File: src/rtl/definitions_pkg.sv
// Shared integer-datapath types and sizing for the writeback path.
package definitions_pkg;

    localparam int XLEN     = 32;
    localparam int WB_DEPTH = 4;

    typedef logic [4:0]      reg_e;
    typedef logic [XLEN-1:0] word_st;

    typedef struct packed {
        reg_e   rd_a;
        word_st rd_d;
    } wb_entry_st;

endpackage

File: src/rtl/wb_fifo.sv
// Circular buffer with two ordered push ports (port 0 older) and one pop port.
// Exposes storage, per-slot valid mask and read pointer for the forwarding search.
module wb_fifo
    import definitions_pkg::*;
#(
    parameter  int DEPTH = WB_DEPTH,
    localparam int PTR_W = $clog2(DEPTH),
    localparam int CNT_W = $clog2(DEPTH + 1)
) (
    input  logic                   clk_i,
    input  logic                   rst_i,
    input  logic                   push0_i,
    input  wb_entry_st             push0_e_i,
    input  logic                   push1_i,
    input  wb_entry_st             push1_e_i,
    input  logic                   pop_i,
    output wb_entry_st             head_o,
    output wb_entry_st [DEPTH-1:0] entries_o,
    output logic [DEPTH-1:0]       valid_o,
    output logic [PTR_W-1:0]       rd_ptr_o,
    output logic [CNT_W-1:0]       count_o
);

    wb_entry_st [DEPTH-1:0] mem_q;
    logic [DEPTH-1:0]       valid_q, valid_d;
    logic [PTR_W-1:0]       wr_ptr_q, wr_ptr_d, wr_ptr1;
    logic [PTR_W-1:0]       rd_ptr_q, rd_ptr_d;
    logic [CNT_W-1:0]       count_q, count_d;

    // Port 1 lands behind port 0 when both push; alone it takes the write slot.
    always_comb begin
        wr_ptr1  = push0_i ? wr_ptr_q + PTR_W'(1) : wr_ptr_q;
        wr_ptr_d = wr_ptr_q + PTR_W'(push0_i) + PTR_W'(push1_i);
        rd_ptr_d = rd_ptr_q + PTR_W'(pop_i);
        count_d  = count_q + CNT_W'(push0_i) + CNT_W'(push1_i) - CNT_W'(pop_i);
        valid_d  = valid_q;
        if (pop_i)   valid_d[rd_ptr_q] = 1'b0;
        if (push0_i) valid_d[wr_ptr_q] = 1'b1;
        if (push1_i) valid_d[wr_ptr1]  = 1'b1;
    end

    always_ff @(posedge clk_i or negedge rst_i) begin
        if (!rst_i) begin
            wr_ptr_q <= '0;
            rd_ptr_q <= '0;
            count_q  <= '0;
            valid_q  <= '0;
        end else begin
            wr_ptr_q <= wr_ptr_d;
            rd_ptr_q <= rd_ptr_d;
            count_q  <= count_d;
            valid_q  <= valid_d;
        end
    end

    always_ff @(posedge clk_i) begin
        if (push0_i) mem_q[wr_ptr_q] <= push0_e_i;
        if (push1_i) mem_q[wr_ptr1]  <= push1_e_i;
    end

    assign head_o    = mem_q[rd_ptr_q];
    assign entries_o = mem_q;
    assign valid_o   = valid_q;
    assign rd_ptr_o  = rd_ptr_q;
    assign count_o   = count_q;

endmodule

File: src/rtl/writeback_queue.sv
// Register file write side: arbitrates ALU/LSU writebacks into an in-order queue,
// retires one entry per cycle and forwards still-pending values to decode.
module writeback_queue
    import definitions_pkg::*;
#(
    parameter  int DEPTH = WB_DEPTH,
    localparam int CNT_W = $clog2(DEPTH + 1)
) (
    input  logic             clk_i,
    input  logic             rst_i,
    input  logic             alu_valid_i,
    output logic             alu_ready_o,
    input  reg_e             alu_rd_a_i,
    input  word_st           alu_rd_d_i,
    input  logic             lsu_valid_i,
    output logic             lsu_ready_o,
    input  reg_e             lsu_rd_a_i,
    input  word_st           lsu_rd_d_i,
    output logic             rd_we_o,
    output reg_e             rd_a_o,
    output word_st           rd_d_o,
    input  reg_e             rs1_a_i,
    input  reg_e             rs2_a_i,
    output logic             rs1_hit_o,
    output word_st           rs1_d_o,
    output logic             rs2_hit_o,
    output word_st           rs2_d_o,
    output logic [CNT_W-1:0] count_o
);

    localparam int PTR_W = $clog2(DEPTH);

    wb_entry_st             alu_e, lsu_e, head, out_q, out_d;
    wb_entry_st [DEPTH-1:0] entries;
    logic [DEPTH-1:0]       valid;
    logic [PTR_W-1:0]       rd_ptr;
    logic [CNT_W-1:0]       count, free;
    logic                   alu_push, lsu_push, q_busy, f_push0, f_push1;
    logic                   rd_we_q, rd_we_d;

    assign free        = CNT_W'(DEPTH) - count;
    assign lsu_ready_o = (free != '0);
    assign alu_ready_o = (free >= CNT_W'(2)) | ((free == CNT_W'(1)) & !lsu_valid_i);

    // x0 requests are acknowledged but never take a slot.
    assign lsu_push = lsu_valid_i & lsu_ready_o & (lsu_rd_a_i != '0);
    assign alu_push = alu_valid_i & alu_ready_o & (alu_rd_a_i != '0);
    assign q_busy   = (count != '0);

    assign lsu_e.rd_a = lsu_rd_a_i;
    assign lsu_e.rd_d = lsu_rd_d_i;
    assign alu_e.rd_a = alu_rd_a_i;
    assign alu_e.rd_d = alu_rd_d_i;

    // With an empty queue the oldest incoming entry bypasses straight into the output register.
    assign f_push0 = q_busy & lsu_push;
    assign f_push1 = q_busy ? alu_push : (lsu_push & alu_push);

    wb_fifo #(.DEPTH(DEPTH)) u_fifo (
        .clk_i     (clk_i),
        .rst_i     (rst_i),
        .push0_i   (f_push0),
        .push0_e_i (lsu_e),
        .push1_i   (f_push1),
        .push1_e_i (alu_e),
        .pop_i     (q_busy),
        .head_o    (head),
        .entries_o (entries),
        .valid_o   (valid),
        .rd_ptr_o  (rd_ptr),
        .count_o   (count)
    );

    always_comb begin
        rd_we_d = q_busy | lsu_push | alu_push;
        out_d   = out_q;
        if (q_busy)        out_d = head;
        else if (lsu_push) out_d = lsu_e;
        else if (alu_push) out_d = alu_e;
    end

    always_ff @(posedge clk_i or negedge rst_i) begin
        if (!rst_i) begin
            rd_we_q <= 1'b0;
            out_q   <= '0;
        end else begin
            rd_we_q <= rd_we_d;
            out_q   <= out_d;
        end
    end

    assign rd_we_o = rd_we_q;
    assign rd_a_o  = out_q.rd_a;
    assign rd_d_o  = out_q.rd_d;
    assign count_o = count;

    // Walk oldest to youngest so the youngest match overrides; output register ranks below all.
    function automatic logic [XLEN:0] fwd(input reg_e rs, input logic out_we, input wb_entry_st out_e,
                                          input wb_entry_st [DEPTH-1:0] ents, input logic [DEPTH-1:0] vld,
                                          input logic [PTR_W-1:0] rptr);
        logic             hit;
        word_st           d;
        logic [PTR_W-1:0] idx;
        hit = 1'b0;
        d   = '0;
        if (rs != '0) begin
            if (out_we && (out_e.rd_a == rs)) begin
                hit = 1'b1;
                d   = out_e.rd_d;
            end
            for (int i = 0; i < DEPTH; i++) begin
                idx = rptr + PTR_W'(i);
                if (vld[idx] && (ents[idx].rd_a == rs)) begin
                    hit = 1'b1;
                    d   = ents[idx].rd_d;
                end
            end
        end
        return {hit, d};
    endfunction

    assign {rs1_hit_o, rs1_d_o} = fwd(rs1_a_i, rd_we_q, out_q, entries, valid, rd_ptr);
    assign {rs2_hit_o, rs2_d_o} = fwd(rs2_a_i, rd_we_q, out_q, entries, valid, rd_ptr);

endmodule

File: config.mk
export PLATFORM = asap7
export DESIGN_NAME = writeback_queue
export DESIGN_NICKNAME = d
export VERILOG_FILES = /design/src/rtl/definitions_pkg.sv /design/src/rtl/wb_fifo.sv /design/src/rtl/writeback_queue.sv
export SDC_FILE = /design/constraint.sdc
export NUM_CORES = 1
export LEC_CHECK = 0
export ABC_AREA = 0
export BUFFER_PORTS_ARGS = -buffer_cell BUFx2_ASAP7_75t_R
export CORE_ASPECT_RATIO = 1.25
export CORE_MARGIN = 2.5
export CORE_UTILIZATION = 59
export CORNER = BC
export CTS_CLUSTER_SIZE = 24
export DETAILED_ROUTE_END_ITERATION = 10
export GPL_ROUTABILITY_DRIVEN = 0
export PLACE_DENSITY = 0.8
export SLEW_MARGIN = 10
export SYNTH_ARGS = -nofsm -noshare
export SYNTH_HDL_FRONTEND = slang
export SYNTH_SLANG_ARGS = --single-unit
File: constraint.sdc
# times in ps, capacitances in fF
create_clock -name clk_i -period 818 [get_ports clk_i]
set_clock_uncertainty 5 [all_clocks]
set_input_delay 122.7 -clock clk_i [delete_from_list [all_inputs] [get_ports clk_i]]
set_output_delay 122.7 -clock clk_i [all_outputs]
set_load 2 [all_outputs]
==> results_dict.tcl, run 1 <==
set metrics [dict create \
    status "finished clean" \
    ys.flop_type "DFFHQNx1" \
    rrSetupSlack_ps 304 \
    numCtsBuffers 17 \
    area_growth_pct 5.76 \
    hold_path_end "u_fifo.entries_o[30]" \
    clock.fmax_ghz 1.35 \
    routed_wl_mm 8.98 \
    cts.repair.resized 0 \
    layout_common_cells "247 x AO21x1, 212 x AO221x1, 199 x BUFx2, 181 x OA21x2, 170 x NOR2x1" \
    crit_chain "BUFx3 > BUFx6f > BUFx16f > OA211x2 > NOR2x1 > XNOR2x2 > AND4x2 > AOI211x1 > OA211x2 > OA21x2 > BUFx2" \
    min_path_cells 2 \
    period_needed_ps 742 \
    power.leakage_nw 168 \
    grt_max_degree 160 \
    crit_type "flop to output pin" \
    clock-sinks 197 \
    path_buf_inv 4 \
    path_max_fanout 89 \
    grt_pass1_vias 20200 \
    rsz0062_at_grt "no" \
    tns_ps 0 \
    syn-cell-area_sq_um 258 \
    netlist_instances 2183 \
    synth_cell_type_count 43 \
    gr-total-overflow 0 \
    min-delay-start "u_fifo.entries_o[30]" \
    routedWlPerCell_microns 3.69 \
    dp_hpwl_mm 6.14 \
    synth_area_per_cell_sq_um 0.118 \
    startpoint "u_fifo.rd_ptr_o[0]" \
    postSynth.asyncResetShare_pct 24.9 \
    die_area_sq_um 673 \
    antenna_cells 0 \
    power.density_nw_per_um2 16100 \
    vdd_drop_max_v 0.00490 \
    coreArea_sq_um 428 \
    cpPeakStageDelay_ps 92 \
    post-cts-setup-buffers 0 \
    fill_cells 2273 \
    root_buffer "BUFx8" \
    hold_class "flop to flop" \
    mostFrequentLayoutCell "AO21x1" \
    worstPathRequired_ps 690 \
    htree_levels 4 \
    via_per_inst 9.64 \
    yosys.area.top_type "DFFHQNx1" \
    start_util_pct 60.4 \
    worst_pin_slew_ps 270 \
    clk_path_buf_depth 2 \
    start_kind "flop" \
    hold_viol_final 0 \
    synth-seq-area-share_pct 23.9 \
    utilization_pct 63.8 \
    io_pins 197 \
    numPortBuffers 196 \
    clk_pin_slew_ps 14 \
    ant_nets 0 \
    crit_slowest_cell "AND4x2" \
    tritoncts "done" \
    die_x_microns 23.7 \
    dp_cells 2397 \
    cts_hold_buf 0 \
    reg2regPathDepth 8 \
    crit_arrival_ps 614 \
    grt_pass1_wl_mm 12.5 \
    slew_violations 0 \
    rows 85 \
    drt-pass1-iter-count 5 \
    timing.slew.headroom_pct 15.6 \
    drv_cap 0 \
    critPathMostFrequentCell "OA211x2" \
    fin_cells 2430 \
    drc 0 \
    finalNetCount 2337 \
    r2r_start "u_fifo.count_o[1]" \
    cp-end-kind "output pin" \
    ys_ff_latch 197 \
    place_ws_ps 199 \
    synth_top_cell_area_share_pct 16.7 \
    period_share_pct 90.7 \
    worst_slack_ps 76.2 \
    r2r-end "u_fifo.entries_o[75]" \
    path_delay_family "compound AO/OA/AOI/OAI gates" \
    track_usage_pct 15.2 \
    die_h_microns 28.4 \
    synth.area.top_cells "DFFHQNx1 17%, AO221x1 12%, AO21x1 8.4%" \
    drive_above_1_share_pct 35.6 \
    setup_violations 0 \
    ys_warn_count 1 \
    insertion_delay_ps 73 \
    num_vias 23400 \
    p_total_mw 4.39 \
    drtIter0Drc 1147 \
]
## Yosys cell counts, types with 7 or more instances
master / instances
AOI211x1: 37
DFFHQNx1: 148
BUFx4f: 10
OAI21x1: 24
NOR2x1: 170
AO22x1: 43
AOI21x1: 37
DFFASRHQNx1: 49
BUFx3: 16
AO221x1: 212
AND3x1: 77
OA211x2: 149
XOR2x2: 7
INVx1: 140
OR3x1: 28
AO21x1: 247
OA21x2: 181
AND2x2: 145
XNOR2x2: 26
BUFx2: 191
AND4x1: 7
OR2x2: 32
NAND2x1: 162
## worst max-delay path by stage
stage | end | slack, ps | cells after the start
final | rs1_d_o[14] | 76 | 11
after global routing | rs1_d_o[10] | 89 | 11
after CTS | rs1_d_o[19] | 153 | 11
after detailed placement | rs1_d_o[19] | 199 | 11
after global placement | rs1_d_o[19] | 203 | 11
after floorplan | rs2_d_o[14] | 367 | 10
## final cells by class
class | count | area, sq um | share of cell area, %
tie | 49 | 2.14 | 0.785
timing repair buffer | 220 | 16.9 | 6.18
inverter | 143 | 6.31 | 2.31
clock inverter | 9 | 1.76 | 0.646
tap | 170 | 4.96 | 1.82
multi-input combinational | 1619 | 173 | 63.2
clock buffer | 23 | 6.63 | 2.43
sequential | 197 | 61.7 | 22.6
## where the power goes
group / switching [mW] / internal [mW] / total [mW]
combinational: 1.61 / 1.44 / 3.05
clock: 0.172 / 0.244 / 0.416
sequential: 0.199 / 0.721 / 0.920
total: 1.98 / 2.41 / 4.39
## flip-flops by register name, indices dropped and copies added, names as in the netlist
name and count:
rd_a_o 5, u_fifo.count_o 3, u_fifo.rd_ptr_o 2, u_fifo.wr_ptr_q 2, rd_we_o 1, u_fifo.valid_o 4
rd_d_o 32, u_fifo.entries_o 148
## per-stage QoR
step	hold slack, ps	area, sq um
floorplan	41.0	260
global placement	44.0	264
detailed placement	45.5	264
CTS	46.4	273
global route	48.4	273
finish	47.7	273
## kinds of logic (layout without fill, tap and decap cells)
family	count (synthesis)	count (layout)	share of synthesized area (%)
flip-flops	197	197	23.9
adder cells (fa/ha/maj)	2	2	0.158
AO/OA/AOI/OAI	942	942	42.5
XOR/XNOR	34	34	2.12
AND/OR/NAND/NOR	641	641	22.1
buffers and inverters	366	395	9.22
other	1	49	0.0170
## worst reg2reg max path, stage by stage, from the launching register on
cell         delay (ps)
DFFASRHQNx1          60
AND2x2               29
AO221x1              91
AND2x4               60
NOR2x1               29
OA21x2               62
OR2x2                96
NOR2x1               41
AO221x1              27
## metal layers
metal  wire length, microns  global-route usage, %  vias up  share of wire (%)
M4                     1510                   3.87      514                 17
M3                     4460                   32.6     2848                 50
M5                      893                   9.20       10                9.9
M7                       33                  0.508        -               0.37
M1                        -                      -     8031                  -
M6                        5                      0        6              0.056
M2                     2080                   28.1    12000                 23
(Power assumes the default switching activity.)
==> run 2: changes to the inputs <==
--- a/config.mk
+++ b/config.mk
@@ -7,14 +7,13 @@
 export LEC_CHECK = 0
 export ABC_AREA = 0
 export BUFFER_PORTS_ARGS = -buffer_cell BUFx2_ASAP7_75t_R
-export CORE_ASPECT_RATIO = 1.25
 export CORE_MARGIN = 2.5
-export CORE_UTILIZATION = 59
+export CORE_UTILIZATION = 55
 export CORNER = BC
 export CTS_CLUSTER_SIZE = 24
 export DETAILED_ROUTE_END_ITERATION = 10
 export GPL_ROUTABILITY_DRIVEN = 0
-export PLACE_DENSITY = 0.8
+export PLACE_DENSITY = 0.79
 export SLEW_MARGIN = 10
 export SYNTH_ARGS = -nofsm -noshare
 export SYNTH_HDL_FRONTEND = slang
==> constraint.sdc (replaced) <==
# times in ps, capacitances in fF
create_clock -name clk_i -period 640 [get_ports clk_i]
set_clock_uncertainty 5 [all_clocks]
set_input_delay 96 -clock clk_i [delete_from_list [all_inputs] [get_ports clk_i]]
set_output_delay 96 -clock clk_i [all_outputs]
set_load 2 [all_outputs]
==> results_dict.tcl, run 2 (synthesized netlist as in run 1, its figures left out) <==
set metrics [dict create \
    status "finished clean" \
    route.m3.wl_mm 3.28 \
    grt_pass1_wl_mm 11.8 \
    power.density_nw_per_um2 20400 \
    rsz0062_at_grt "no" \
    worstPathRequired_ps 539 \
    timing.slew.headroom_pct 13.6 \
    clk_path_buf_depth 2 \
    tns_ps 0 \
    die_area_sq_um 711 \
    num_vias 23200 \
    die_h_microns 26.7 \
    routedWlPerCell_microns 3.44 \
    tritoncts "done" \
    via_per_inst 9.55 \
    finalNetCount 2343 \
    crit_type "flop to output pin" \
    placed_area_sq_um 265 \
    cp-end-kind "output pin" \
    fill_cells 2387 \
    numPortBuffers 196 \
    clock-sinks 197 \
    drc 0 \
    cts_hold_buf 0 \
    top_layer_used "M6" \
    setup_violations 0 \
    clock.fmax_ghz 1.60 \
    wl_m2_mm 2.47 \
    cpPeakStageDelay_ps 66 \
    post-cts-setup-buffers 0 \
    rrSetupSlack_ps 164 \
    path_buf_inv 4 \
    root_buffer "BUFx8" \
    cts.repair.resized 0 \
    hold_viol_final 0 \
    gr-total-overflow 0 \
    mostFrequentLayoutCell "AO21x1" \
    area_growth_pct 6.07 \
    largest_reg_flops 148 \
    hold_class "flop to flop" \
    crit_arrival_ps 526 \
    power.leakage_nw 168 \
    utilization_pct 59.4 \
    seq_area_sq_um 61.7 \
    fin_cells 2424 \
    grt_max_degree 138 \
    rows 79 \
    track_usage_pct 13.3 \
    start_util_pct 56.0 \
    coreArea_sq_um 461 \
    period_needed_ps 627 \
    htree_levels 4 \
    slew_violations 0 \
    dp_hpwl_mm 5.90 \
    crit_chain "BUFx6f > INVx2 > OA211x2 > OR3x1 > AOI221x1 > AND3x1 > BUFx3 > NOR2x1 > AO22x1 > OA21x2 > BUFx2" \
    die_x_microns 26.7 \
    crit_slowest_cell "NOR2x1" \
    routed_wl_mm 8.35 \
    worst_pin_slew_ps 276 \
    multi_input_area_sq_um 173 \
    drive_above_1_share_pct 35.8 \
    final_area_sq_um 274 \
    path_delay_family "buffers and inverters" \
    numCtsBuffers 17 \
    dp_cells 2392 \
    start_kind "flop" \
    period_share_pct 98.0 \
    wl_m4_mm 2.22 \
    antenna_cells 0 \
    drt-pass1-iter-count 4 \
    clk_pin_slew_ps 13 \
    insertion_delay_ps 63 \
    layout_common_cells "247 x AO21x1, 212 x AO221x1, 196 x BUFx2, 181 x OA21x2, 170 x NOR2x1" \
    grt_pass1_vias 19200 \
    drtIter0Drc 1043 \
    path_max_fanout 79 \
    io_pins 197 \
    ant_nets 0 \
    drv_cap 0 \
    vdd_drop_max_v 0.00617 \
]
run 2: metal layers:
metal / GRT usage (%) / vias up
M7: 0 / -
M6: 0 / 0
M5: 3.54 / 16
M4: 10.5 / 277
M3: 21.8 / 2972
M2: 30.5 / 11800
M1: - / 8043
run 2: final cells by class:
| type | instances | share of cell area (%) |
|---|---|---|
| Sequential cell | 197 | 22.6 |
| Tap cell | 158 | 1.68 |
| Multi-Input combinational cell | 1619 | 63.0 |
| Inverter | 143 | 2.31 |
| Timing Repair Buffer | 226 | 6.35 |
| Clock inverter | 14 | 1.20 |
| Clock buffer | 18 | 2.10 |
| Tie cell | 49 | 0.783 |
run 2: final timing paths:
path | from | to | depth (start not counted)
setup / recovery | u_fifo.rd_ptr_o[0] | rs1_d_o[13] | 11
max in group asynchronous | rst_i | rd_d_o[9] | 2
min in group asynchronous | rst_i | u_fifo.count_o[1] | 2
hold / removal | u_fifo.entries_o[30] | u_fifo.entries_o[30] | 2
hold reg to reg | u_fifo.entries_o[30] | u_fifo.entries_o[30] | 2
setup reg to reg | u_fifo.count_o[1] | u_fifo.entries_o[19] | 9
run 2: where the power goes:
part / switching, mW / internal, mW / total [mW]
combinational: 2.06 / 1.84 / 3.90
clock: 0.238 / 0.282 / 0.520
sequential: 0.254 / 0.921 / 1.17
total: 2.55 / 3.04 / 5.60
run 2: metrics by stage:
step / hold slack, ps / power, mW / setup WS [ps]
after CTS: 41.8 / 5.49 / 25.7
after global placement: 42.1 / 4.94 / 102
final: 43.4 / 5.60 / 13.1
after detailed placement: 42.6 / 4.97 / 95.6
after floorplan: 41.0 / 4.38 / 243
after global routing: 43.2 / 5.71 / 0.416
run 2: worst reg2reg max path: stages, from the launching register on:
cell and delay (ps):
DFFASRHQNx1 60, AND2x2 29, AO221x1 55, BUFx3 40, OR3x1 35, NOR2x1 14
OA21x2 53, OR2x2 91, NOR2x1 63, AO221x1 27
